File: src/rtl/reset_sequencer_if.sv
// reset_sequencer_if: async lock/ready status in, ordered resets and status out
interface reset_sequencer_if #(
  parameter int LOSS_CNT_W = 8
);
  logic clk_locked;
  logic idc_rdy;
  logic idc_rst;
  logic rst_io;
  logic rst_core;
  logic sys_ready;
  logic timeout_flag;
  logic [LOSS_CNT_W-1:0] lock_loss_cnt;
  logic [2:0] state_dbg;
  modport master (
    input  clk_locked, idc_rdy,
    output idc_rst, rst_io, rst_core, sys_ready, timeout_flag, lock_loss_cnt, state_dbg
  );
  modport slave (
    output clk_locked, idc_rdy,
    input  idc_rst, rst_io, rst_core, sys_ready, timeout_flag, lock_loss_cnt, state_dbg
  );
endinterface

File: src/rtl/reset_sequencer.sv
// reset_sequencer: ordered IDELAYCTRL/IO/core reset release with lock and ready supervision
module reset_sequencer #(
  parameter int LOCK_STABLE_CYCLES = 1024,
  parameter int IDC_RST_CYCLES = 16,
  parameter int RDY_TIMEOUT = 4096,
  parameter int IO_TO_CORE_GAP = 8,
  parameter int LOSS_CNT_W = 8
) (
  input logic clk,
  input logic rst,
  reset_sequencer_if.master bus
);
  localparam int MAX_A = LOCK_STABLE_CYCLES > IDC_RST_CYCLES ? LOCK_STABLE_CYCLES : IDC_RST_CYCLES;
  localparam int MAX_B = RDY_TIMEOUT > IO_TO_CORE_GAP ? RDY_TIMEOUT : IO_TO_CORE_GAP;
  localparam int CNT_W = $clog2(MAX_A > MAX_B ? MAX_A : MAX_B) + 1;
  localparam logic [CNT_W-1:0] LOCK_END = CNT_W'(LOCK_STABLE_CYCLES - 1);
  localparam logic [CNT_W-1:0] IDC_END = CNT_W'(IDC_RST_CYCLES - 1);
  localparam logic [CNT_W-1:0] RDY_END = CNT_W'(RDY_TIMEOUT - 1);
  localparam logic [CNT_W-1:0] GAP_END = CNT_W'(IO_TO_CORE_GAP - 1);
  typedef enum logic [2:0] {
    WAIT_LOCK = 3'd0,
    IDC_RST   = 3'd1,
    WAIT_RDY  = 3'd2,
    REL_IO    = 3'd3,
    REL_CORE  = 3'd4,
    RUN       = 3'd5
  } state_t;
  state_t state, nxt;
  logic [CNT_W-1:0] cnt;
  logic lock_m, lock_s, rdy_m, rdy_s;
  logic timeout_hit, loss_hit;
  always_comb begin
    nxt = state;
    case (state)
      WAIT_LOCK: nxt = lock_s && cnt == LOCK_END ? IDC_RST : WAIT_LOCK;
      IDC_RST:   nxt = cnt == IDC_END ? WAIT_RDY : IDC_RST;
      WAIT_RDY:  nxt = rdy_s ? REL_IO : cnt == RDY_END ? IDC_RST : WAIT_RDY;
      REL_IO:    nxt = cnt == GAP_END ? REL_CORE : REL_IO;
      REL_CORE:  nxt = RUN;
      RUN:       nxt = RUN;
      default:   nxt = WAIT_LOCK;
    endcase
    if (state >= REL_IO && !rdy_s) nxt = IDC_RST;
    if (state != WAIT_LOCK && !lock_s) nxt = WAIT_LOCK;
  end
  assign timeout_hit = lock_s && state == WAIT_RDY && !rdy_s && cnt == RDY_END;
  assign loss_hit = state == RUN && !lock_s;
  assign bus.state_dbg = state;
  always_ff @(posedge clk) begin
    if (rst) begin
      lock_m <= 1'b0;
      lock_s <= 1'b0;
      rdy_m <= 1'b0;
      rdy_s <= 1'b0;
      state <= WAIT_LOCK;
      cnt <= '0;
      bus.idc_rst <= 1'b1;
      bus.rst_io <= 1'b1;
      bus.rst_core <= 1'b1;
      bus.sys_ready <= 1'b0;
      bus.timeout_flag <= 1'b0;
      bus.lock_loss_cnt <= '0;
    end else begin
      lock_m <= bus.clk_locked;
      lock_s <= lock_m;
      rdy_m <= bus.idc_rdy;
      rdy_s <= rdy_m;
      state <= nxt;
      cnt <= (nxt != state || (state == WAIT_LOCK && !lock_s) || state == RUN) ? '0 : cnt + CNT_W'(1);
      bus.idc_rst <= nxt == WAIT_LOCK || nxt == IDC_RST;
      bus.rst_io <= nxt < REL_IO;
      bus.rst_core <= nxt < REL_CORE;
      bus.sys_ready <= nxt == RUN;
      bus.timeout_flag <= bus.timeout_flag | timeout_hit;
      bus.lock_loss_cnt <= bus.lock_loss_cnt + LOSS_CNT_W'(loss_hit && !(&bus.lock_loss_cnt));
    end
  end
endmodule

File: src/flat_wrapper.sv
// flat-port wrapper written by rule: the top's interface ports become plain ports
module reset_sequencer_flat 
#(
  parameter int LOCK_STABLE_CYCLES = 1024,
  parameter int IDC_RST_CYCLES = 16,
  parameter int RDY_TIMEOUT = 4096,
  parameter int IO_TO_CORE_GAP = 8,
  parameter int LOSS_CNT_W = 8
)
  (clk, rst, bus_clk_locked, bus_idc_rdy, bus_idc_rst, bus_rst_io, bus_rst_core, bus_sys_ready, bus_timeout_flag, bus_lock_loss_cnt, bus_state_dbg);
  reset_sequencer_if #(.LOSS_CNT_W(LOSS_CNT_W)) bus_i ();
  input logic clk;
  input logic rst;
  input wire logic [$bits(bus_i.clk_locked)-1:0] bus_clk_locked;
  input wire logic [$bits(bus_i.idc_rdy)-1:0] bus_idc_rdy;
  output wire logic [$bits(bus_i.idc_rst)-1:0] bus_idc_rst;
  output wire logic [$bits(bus_i.rst_io)-1:0] bus_rst_io;
  output wire logic [$bits(bus_i.rst_core)-1:0] bus_rst_core;
  output wire logic [$bits(bus_i.sys_ready)-1:0] bus_sys_ready;
  output wire logic [$bits(bus_i.timeout_flag)-1:0] bus_timeout_flag;
  output wire logic [$bits(bus_i.lock_loss_cnt)-1:0] bus_lock_loss_cnt;
  output wire logic [$bits(bus_i.state_dbg)-1:0] bus_state_dbg;
  assign bus_i.clk_locked = bus_clk_locked;
  assign bus_i.idc_rdy = bus_idc_rdy;
  assign bus_idc_rst = bus_i.idc_rst;
  assign bus_rst_io = bus_i.rst_io;
  assign bus_rst_core = bus_i.rst_core;
  assign bus_sys_ready = bus_i.sys_ready;
  assign bus_timeout_flag = bus_i.timeout_flag;
  assign bus_lock_loss_cnt = bus_i.lock_loss_cnt;
  assign bus_state_dbg = bus_i.state_dbg;
  reset_sequencer #(.LOCK_STABLE_CYCLES(LOCK_STABLE_CYCLES), .IDC_RST_CYCLES(IDC_RST_CYCLES), .RDY_TIMEOUT(RDY_TIMEOUT), .IO_TO_CORE_GAP(IO_TO_CORE_GAP), .LOSS_CNT_W(LOSS_CNT_W)) u_core (.clk(clk), .rst(rst), .bus(bus_i));
endmodule
File: config.mk
export PLATFORM = ihp-sg13g2
export DESIGN_NAME = reset_sequencer_flat
export DESIGN_NICKNAME = d
export VERILOG_FILES = /design/src/rtl/reset_sequencer_if.sv /design/src/rtl/reset_sequencer.sv /design/src/flat_wrapper.sv
export SDC_FILE = /design/constraint.sdc
export NUM_CORES = 1
export LEC_CHECK = 0
export ABC_AREA = 1
export BUFFER_PORTS_ARGS = -buffer_cell sg13g2_buf_2
export CAP_MARGIN = 20
export CORE_UTILIZATION = 61
export CTS_CLUSTER_DIAMETER = 40
export CTS_CLUSTER_SIZE = 6
export DETAILED_ROUTE_END_ITERATION = 7
export MAX_ROUTING_LAYER = Metal4
export PLACE_DENSITY = 0.94
export SLEW_MARGIN = 5
export SYNTH_ARGS = -nofsm -noshare
export SYNTH_HDL_FRONTEND = slang
export SYNTH_SLANG_ARGS = --single-unit
File: constraint.sdc
create_clock -name clk -period 3.9 [get_ports clk]
set_clock_uncertainty 0.05 [all_clocks]
set_input_delay 0.585 -clock clk [delete_from_list [all_inputs] [get_ports clk]]
set_output_delay 0.585 -clock clk [all_outputs]
set_load 0.01 [all_outputs]
==> metrics.cfg, run 1 <==
[final_layout]
fill_cells=223
drive_above_1_share_pct=19.8
final_cell_mix=inv_1, dfrbpq_1, tiehi
final_common_cell=inv_1
nets=247
ff_latch_area_um2=1620
antenna_cells=0
area_growth_pct=17.4
multi_input_area_um2=1160

[timing]
slew_viol_final=0
hold_viol_final=0
setup_tns_ps=0
post-route-period-util_pct=50.0
tightest_slew_ps=228
rsz0062_at_grt=false
drv_fanout=0
period_needed_ps=1950
setup_violations=0
whs_ps=212
relSlewSlack_pct=90.9
clock.fmax_mhz=512

[critical_path]
critPathArrivalTime_ps=2020
reg2reg_from=u_core.cnt[0]
crit_buf_inv=1
slowest_delay_ps=230
worst-path-stages=14
reg2reg_depth=14
timing.rr.end=u_core.cnt[5]
path_max_fanout=8
critPathSlowestCell=dfrbpq_1
endpoint_kind=register
worst_setup_path_start_kind=register
cpMostUsedCell=nand2_1
endpoint=u_core.cnt[5]
critPathKind=register to register
cp_cell_sequence=nand2_2 -> nor3_2 -> nand3_1 -> nor2_2 -> nand4_1 -> nor3_2 -> nand3_1 -> nand2_1 -> nand2_1 -> nand2_1 -> a21oi_2 -> nand2_2 -> buf_1 -> nor2b_1
r2r_slack_ps=1950
critPathRequiredTime_ps=3970
crit_start=u_core.cnt[0]
cp_top_family=simple AND/OR/NAND/NOR gates

[cts]
cts_buffer_depth=2
cts_setup_buffers=0
post_cts_resized=0
cts_num_sinks=33
cts_tree=done
root_buffer=buf_2
hold_buffers=0
clk_latency_ps=240
clkTransAtPathRegs_ps=60
numCtsBuffers=9
htree_num_levels=3

[floorplanning]
die_w_um=105
io_pins=20
core_um2=4700
start_util_pct=63.0
row_count=18
die_y_um=105
taps=0
dieArea_um2=11000

[outcome]
outcome=completed

[drt]
viasPerCell=4.98
drtIter0Drc=55
drtPass1Iterations=4
antenna_left=0
wl_metal2_um=2520
wl_metal3_um=1730
top_layer=Metal4
via_count=1234
route.metal4.wl_um=108
routed_wl_um=4360
wl_per_cell_um=17.6
drc=0

[global_routing]
grt_max_degree=9
grt.total_usage_pct=8.73
grt_pass1_vias=1292
overflow=0
grt_antenna_before_repair=0
grt_pass1_wl_um=7310

[flow_run]
max_cap_violations=0

[power]
p_switching_w=0.0000880
pwr-share-seq_pct=76.3
p_leak_nw=90.6
vdd_drop_max_v=0.00134
power_density_nw_per_um2=171
p_sw_share_pct=14.8
clkPwrFrac_pct=21.9
p_int_w=0.000506
combinationalPowerShare_pct=1.8

[worst_hold_path]
hold_path_class=register to register

[synth]
syn_inst=180
ys_ff_latch=33
syn_area_per_cell_um2=16.5
yosysSeqAreaShare_pct=54.6
synth_area_um2=2960
ys_warn_count=1
synth_cell_type_count=24

[placement]
hpwlAfterDp_um=3330
place_congestion=0.575
portBuffers=19

[layer usage]
metal   up-vias  GRT usage, %
Metal4        0             0
Metal2      509          16.7
Metal3       30          9.33
Metal5        -             -
Metal1      695             -
[power groups by stage]
stage	sequential, W	clock, W	combinational, W
2_1_floorplan	0.000460	0	0.00000770
3_3_place_gp	0.000461	0	0.00000961
3_5_place_dp	0.000461	0	0.00000971
4_1_cts	0.000453	0.000133	0.00000982
5_1_grt	0.000452	0.000149	0.0000124
6_report	0.000453	0.000130	0.0000107
[final cells by class]
cell class / count / area share [%]
inverter: 27 / 4.23
tie: 33 / 6.89
timing repair buffer: 22 / 5.58
multi-input combinational: 117 / 33.4
sequential: 33 / 46.5
clock inverter: 7 / 1.10
clock buffer: 9 / 2.35
[cell families (layout without fill, tap and decap cells)]
family / Yosys count / count (layout) / share of synthesized area [%]
other: 1 / 33 / 0.245
buffers and inverters: 29 / 65 / 6.00
AOI/OAI and AO/OA: 13 / 13 / 4.23
and+or+nand+nor: 94 / 94 / 30.0
xor gates and xnor gates: 10 / 10 / 4.90
DFF: 33 / 33 / 54.6
[cells in the mapped netlist]
cell,instances,area share [%]
nor4_1,1,0.37
a21oi_1,7,2.1
buf_8,1,0.80
nor2b_2,10,4.3
o21ai_1,4,1.2
tiehi,1,0.25
nand3_1,8,2.5
and2_1,1,0.31
nand2_1,16,3.9
nor3_2,4,2.2
dfrbpq_1,33,55
nor2_2,1,0.37
a21oi_2,1,0.49
nor2_1,16,3.9
nand2_2,5,1.8
xor2_1,3,1.5
nand4_1,5,1.8
inv_1,27,5.0
nor2b_1,13,4.0
nor3_1,12,3.7
xnor2_1,7,3.4
buf_1,1,0.25
a22oi_1,1,0.37
nand3b_1,2,0.86
[worst min path at each step]
| stage | depth (start not counted) | endpoint | startpoint |
|---|---|---|---|
| after floorplan | 1 | u_core.lock_s | u_core.lock_m |
| after global placement | 1 | u_core.lock_s | u_core.lock_m |
| after detailed placement | 1 | u_core.lock_s | u_core.lock_m |
| after CTS | 1 | u_core.lock_s | u_core.lock_m |
| after global routing | 1 | u_core.lock_s | u_core.lock_m |
| final | 1 | u_core.lock_s | u_core.lock_m |
[stage by stage]
stage	total power (W)	std cells	setup slack [ps]	utilization [%]	instance area, µm²
finish	0.000594	248	1950	73.9	3480
global route	0.000614	248	1670	73.9	3480
CTS	0.000596	248	1930	73.9	3480
detailed placement	0.000470	232	1950	71.4	3360
global placement	0.000470	232	1970	71.4	3360
floorplan	0.000468	212	2360	-	3190
[registers in the layout, summed over array words and instances (netlist names)]
register and flops:
u_core.lock_m 1, u_core.bus.lock_loss_cnt 8, u_core.bus.sys_ready 1, u_core.bus.state_dbg 3
u_core.bus.rst_core 1, u_core.rdy_m 1, u_core.bus.idc_rst 1, u_core.rdy_s 1
u_core.bus.rst_io 1, u_core.bus.timeout_flag 1, u_core.lock_s 1, u_core.cnt 13
Note: power is estimated with default switching activity, not from simulation.
==> run 2: changes to the inputs <==
ABC_AREA = 0   (was 1)
CORE_UTILIZATION = 52   (was 61)
PLACE_DENSITY = 0.86   (was 0.94)
clock period = 1.7 ns   (was 3.9 ns; I/O delays follow)
==> run 2 against run 1 <==
Effect of this change:
- hold slack worse by 78 ps
- count of clock-buffer cells in the layout stayed put
- clock power grew to 3.0 times the previous value
- global-route usage is 0.75 points lower
- synthesized cell count is 2.8% lower
- critical endpoint is now u_core.cnt[1]
- design area is 4.7% higher
- power is 150% higher
- highest routed layer unchanged
==> metrics.cfg, run 2 <==
[final_layout]
nets=250  ; +1.2%
area_growth_pct=19.7
multi_input_area_um2=1310  ; +13%
antenna_cells=0  ; unchanged
stdcell_area_um2=3640  ; +4.7%
regMostFlops=u_core.cnt
ff_latch_area_um2=1620  ; unchanged
largest_register_ffs=13  ; unchanged
post-route-util_pct=66.9  ; -7.1 points
drive_above_1_share_pct=13.1  ; -6.6 points
final_cell_mix=dfrbpq_1, tiehi, nor2_1
fill_cells=290  ; +30%

[cts]
numCtsBuffers=9  ; unchanged
clk_latency_ps=220  ; -20 ps
clkTransAtPathRegs_ps=40  ; -20 ps
root_buffer=buf_4
htree_num_levels=3  ; unchanged
cts_tree=done
cts_num_sinks=33  ; unchanged
cts_buffer_depth=2  ; unchanged

[synth]
yosysSeqAreaShare_pct=53.2  ; -1.4 points
ys_warn_count=1  ; unchanged
synth_cell_type_count=28  ; +17%
synth_top_area_share_pct=53.2  ; -1.4 points
syn_inst=175  ; -2.8%
synth_area_um2=3040  ; +2.7%
syn_area_per_cell_um2=17.4  ; +5.6%
ys.flop_type=dfrbpq_1
yosysMostFrequentCell=dfrbpq_1
synth_commonest_cells=dfrbpq_1, nor2_1, nor2b_1
synth_area_leader_cell=dfrbpq_1
synthTopCellsByArea=dfrbpq_1, nor2_1, xnor2_1
ys_ff_latch=33  ; unchanged

[power]
power_density_nw_per_um2=401  ; +130%
p_leak_nw=125  ; +38%
vdd_drop_max_v=0.00371  ; +180%

[drt]
wl_per_cell_um=18.4  ; +4.6%
via_count=1272  ; +3.1%
routed_wl_um=4620  ; +5.9%
drtIter0Drc=86  ; +56%
drc=0  ; unchanged
antenna_left=0  ; unchanged
drtPass1Iterations=4  ; unchanged
viasPerCell=5.07  ; +1.8%

[global_routing]
grt.total_usage_pct=7.98  ; -0.75 points
grt_pass1_vias=1329  ; +2.9%
grt_antenna_before_repair=0  ; unchanged
overflow=0  ; unchanged
grt_pass1_wl_um=7780  ; +6.5%
grt_max_degree=9  ; unchanged

[outcome]
outcome=completed

[timing]
period_needed_ps=1490  ; -458 ps
whs_ps=134  ; -78.5 ps
layout_setup_ws_ps=206  ; -1740 ps
rsz0062_at_grt=false
slew_viol_final=0  ; unchanged
tightest_slew_ps=254  ; +25.9 ps
clock.fmax_mhz=669  ; +31%
drv_fanout=0  ; unchanged
post-route-period-util_pct=87.9  ; +38 points
setup_tns_ps=0  ; unchanged
relSlewSlack_pct=89.9  ; -1.0 points
setup_violations=0  ; unchanged
hold_viol_final=0  ; unchanged

[placement]
portBuffers=19  ; unchanged
pre_cts_ws_ps=135  ; -1820 ps
hpwlAfterDp_um=3520  ; +5.7%
placed_area_um2=3450  ; +2.8%
place_congestion=0.558  ; -2.8%

[critical_path]
critPathRequiredTime_ps=1750  ; -2220 ps
critPathSlowestCell=dfrbpq_1
path_max_fanout=5  ; -3
worst-path-stages=9  ; -5
slowest_delay_ps=230  ; about the same
cpMostUsedCell=buf_1
critPathArrivalTime_ps=1550  ; -470 ps
cp_cell_sequence=nand4_1 -> buf_2 -> buf_1 -> nor3_2 -> a21o_1 -> a221oi_1 -> a22oi_1 -> buf_1 -> nor2_1
reg2reg_depth=9  ; -5
endpoint_kind=register
worst_setup_path_start_kind=register
cp_top_family=compound AO/OA/AOI/OAI gates
crit_buf_inv=3  ; +2
critPathKind=register to register

[floorplanning]
dieArea_um2=12400  ; +13%
core_um2=5450  ; +16%
die_w_um=111  ; +6.5%
start_util_pct=55.8  ; -7.1 points
row_count=19  ; +1
die_y_um=111  ; +6.5%
io_pins=20  ; unchanged
taps=0  ; unchanged

[worst_hold_path]
hold_path_class=input port to register
worstHoldPathCells=2  ; +1

[flow_run]
max_cap_violations=0  ; unchanged

-- run 2: cell types whose count changed after synthesis, moves of 3 or more --
cell / previous run / this run
and4_1: 0 / 3
inv_1: 27 / 7
and3_1: 0 / 3
xnor2_1: 7 / 11
and2_1: 1 / 4
nand2_1: 16 / 9
nor2_1: 16 / 31
nand2_2: 5 / 0
nor3_1: 12 / 3
nand3_1: 8 / 13
xor2_1: 3 / 8
nor2b_2: 10 / 0
-- run 2: cell families after synthesis --
logic type             synth area share (%)
AO/OA/AOI/OAI                          5.84
XOR/XNOR                               9.07
buffers and inverters                  3.52
other                                 0.239
flip-flops                             53.2
multiplexers                          0.656
AND/OR/NAND/NOR                        27.5
-- run 2: final timing paths --
| kind | start | to | slack [ps] |
|---|---|---|---|
| setup / recovery | u_core.cnt[0] | u_core.cnt[1] | 210 |
| hold / removal | bus_idc_rdy | u_core.rdy_m | 130 |
| setup reg to reg | u_core.cnt[0] | u_core.cnt[1] | 210 |
| hold reg to reg | u_core.lock_m | u_core.lock_s | 210 |
-- run 2: power by group --
part / switching [W] / internal (W)
clock: 0.000183 / 0.000206
sequential: 0.00000305 / 0.00104
combinational: 0.0000162 / 0.00000801
-- run 2: per-layer routing --
layer   global-route usage [%]  up-vias  wire length [µm]
Metal1                       -      729                 -
Metal2                    16.8      524              2820
Metal3                    7.36       19              1720
Metal4                       0        0                78
Metal5                       -        -                 0
-- run 2: timing repair --
| item | in CTS | in global routing |
|---|---|---|
| setup buffers | 0 | 3 |
| hold buffers | 0 | 0 |
| setup endpoints to repair | 0 | 7 |
| resized for setup | 0 | 0 |
-- run 2: through the flow --
stage,instances,power (W)
after floorplan,207,0.00107
final,251,0.00146
after global routing,251,0.00151
after detailed placement,232,0.00108
after global placement,232,0.00108
after CTS,248,0.00147
-- run 2: layout make-up --
type,count,share of cell area (%)
Multi-Input combinational cell,130,36.0
Timing Repair Buffer,32,7.37
Tie cell,33,6.58
Sequential cell,33,44.4
Clock inverter,7,1.05
Inverter,7,1.05
Clock buffer,9,3.59
==> run 3: changes to the inputs <==
RECOVER_POWER = 50   (was not set)
==> run 3 against run 2 <==
Effect of this change:
- flip-flop and latch count is the same
- die area is the same
- clock power is essentially flat
- sequential share of layout area grew 0.47 points
- count of clock-buffer cells in the layout is the same
- cell count is the same
- via count shrank 0.16%
==> metrics.cfg, run 3 (synthesized netlist as in run 2, its figures left out) <==
[outcome]
outcome=completed

[flow_run]
max_cap_violations=0  ; unchanged

[cts]
numCtsBuffers=9  ; unchanged
htree_num_levels=3  ; unchanged
clkTransAtPathRegs_ps=40  ; about the same
cts_num_sinks=33  ; unchanged
cts_setup_buffers=0  ; unchanged
root_buffer=buf_4
post_cts_resized=0  ; unchanged
hold_buffers=0  ; unchanged
cts_buffer_depth=2  ; unchanged
clk_latency_ps=220  ; about the same
cts_tree=done

[drt]
via_count=1270  ; -0.16%
drc=0  ; unchanged
drtPass1Iterations=4  ; unchanged
antenna_left=0  ; unchanged
drtIter0Drc=107  ; +24%
viasPerCell=5.06  ; -0.16%
wl_per_cell_um=18.3  ; -0.71%
routed_wl_um=4590  ; -0.71%

[final_layout]
fill_cells=296  ; +2.1%
antenna_cells=0  ; unchanged
area_growth_pct=18.5
nets=250  ; unchanged
stdcell_area_um2=3600  ; -1.0%
final_cell_mix=dfrbpq_1, tiehi, nor2_1
regMostFlops=u_core.cnt
largest_register_ffs=13  ; unchanged
finalNonFillerCells=251  ; unchanged
drive_above_1_share_pct=5.98  ; -7.2 points

[placement]
portBuffers=19  ; unchanged
place_congestion=0.558  ; unchanged
hpwlAfterDp_um=3520  ; unchanged
dp.cells=232  ; unchanged
placed_area_um2=3450  ; unchanged

[power]
vdd_drop_max_v=0.00371  ; about the same
p_leak_nw=125  ; about the same
power_density_nw_per_um2=405  ; +1.0%
finalPower_w=0.00146  ; about the same

[timing]
clock.fmax_mhz=637  ; -4.8%
post-route-period-util_pct=92.3  ; +4.5 points
period_needed_ps=1570  ; +76.0 ps
tightest_slew_ps=254  ; -0.0119 ps
drv_fanout=0  ; unchanged
whs_ps=133  ; -0.519 ps
hold_viol_final=0  ; unchanged
slew_viol_final=0  ; unchanged
setup_violations=0  ; unchanged
relSlewSlack_pct=89.9  ; about the same

[floorplanning]
io_pins=20  ; unchanged
core_um2=5450  ; unchanged
start_util_pct=55.8  ; unchanged
die_y_um=111  ; unchanged
dieArea_um2=12400  ; unchanged
row_count=19  ; unchanged
die_w_um=111  ; unchanged
taps=0  ; unchanged

[critical_path]
worst_setup_path_start_kind=register
path_max_fanout=5  ; unchanged
critPathKind=register to register
cp_cell_sequence=nand4_1 -> buf_2 -> buf_1 -> nor3_1 -> a21o_1 -> a221oi_1 -> a22oi_1 -> buf_1 -> nor2_1
slowest_delay_ps=230  ; about the same
critPathArrivalTime_ps=1620  ; +70 ps
critPathRequiredTime_ps=1750  ; about the same
cpMostUsedCell=buf_1
critPathSlowestCell=dfrbpq_1
endpoint_kind=register

[global_routing]
grt_max_degree=9  ; unchanged
grt_pass1_vias=1329  ; unchanged
grtUsagemetal3_pct=7.36  ; unchanged
use_metal2_pct=16.8  ; unchanged
grt_antenna_before_repair=0  ; unchanged
overflow=0  ; unchanged
grt.total_usage_pct=7.98  ; unchanged
grt_pass1_wl_um=7780  ; unchanged
busiest_layer=Metal2
grt_use_metal4_pct=0  ; unchanged

[worst_hold_path]
hold_path_class=input port to register

[run 3: cell types whose count changed in the layout (fill, tap and decap cells not counted)]
cell    change
nor3_2      -1
buf_2      -17
nor3_1      +1
buf_1      +17
[run 3: final cells by class]
cell class,instances,area (µm²),share of cell area (%)
sequential,33,1620,44.9
multi-input combinational,130,1300,36.2
tie,33,240,6.65
timing repair buffer,32,238,6.60
clock buffer,9,131,3.63
clock inverter,7,38.1,1.06
inverter,7,38.1,1.06
[run 3: final timing paths]
| kind | startpoint | end | slack [ps] | cells after the start |
|---|---|---|---|---|
| setup / recovery | u_core.cnt[0] | u_core.cnt[1] | 130 | 9 |
| setup reg to reg | u_core.cnt[0] | u_core.cnt[1] | 130 | 9 |
| hold reg to reg | u_core.lock_m | u_core.lock_s | 210 | 1 |
| hold / removal | bus_idc_rdy | u_core.rdy_m | 130 | 2 |
[run 3: power breakdown]
part | internal, W | switching, W | total, W
registers | 0.00104 | 0.00000306 | 0.00105
logic | 0.00000778 | 0.0000163 | 0.0000241
clock network | 0.000206 | 0.000183 | 0.000389
total | 0.00126 | 0.000202 | 0.00146
[run 3: per-layer routing]
layer   wire length (µm)  vias up
Metal1                 -      730
Metal2              2780      523
Metal3              1730       17
Metal4                81        0
Metal5                 0        -
[run 3: critical path: cells and delay by family (launching register included)]
| family | cells | cell delay (ps) |
|---|---|---|
| compound gates | 3 | 430 |
| simple gates | 3 | 350 |
| buf+inv | 3 | 390 |
| flops | 1 | 230 |
[run 3: metrics by stage]
stage                     util (%)  worst slack (ps)  TNS, ps
after floorplan                  -               253        0
after global placement        63.3               183        0
after detailed placement      63.3               135        0
after CTS                     66.4               124        0
after global routing          66.2             -12.0    -21.2
final                         66.2               130        0
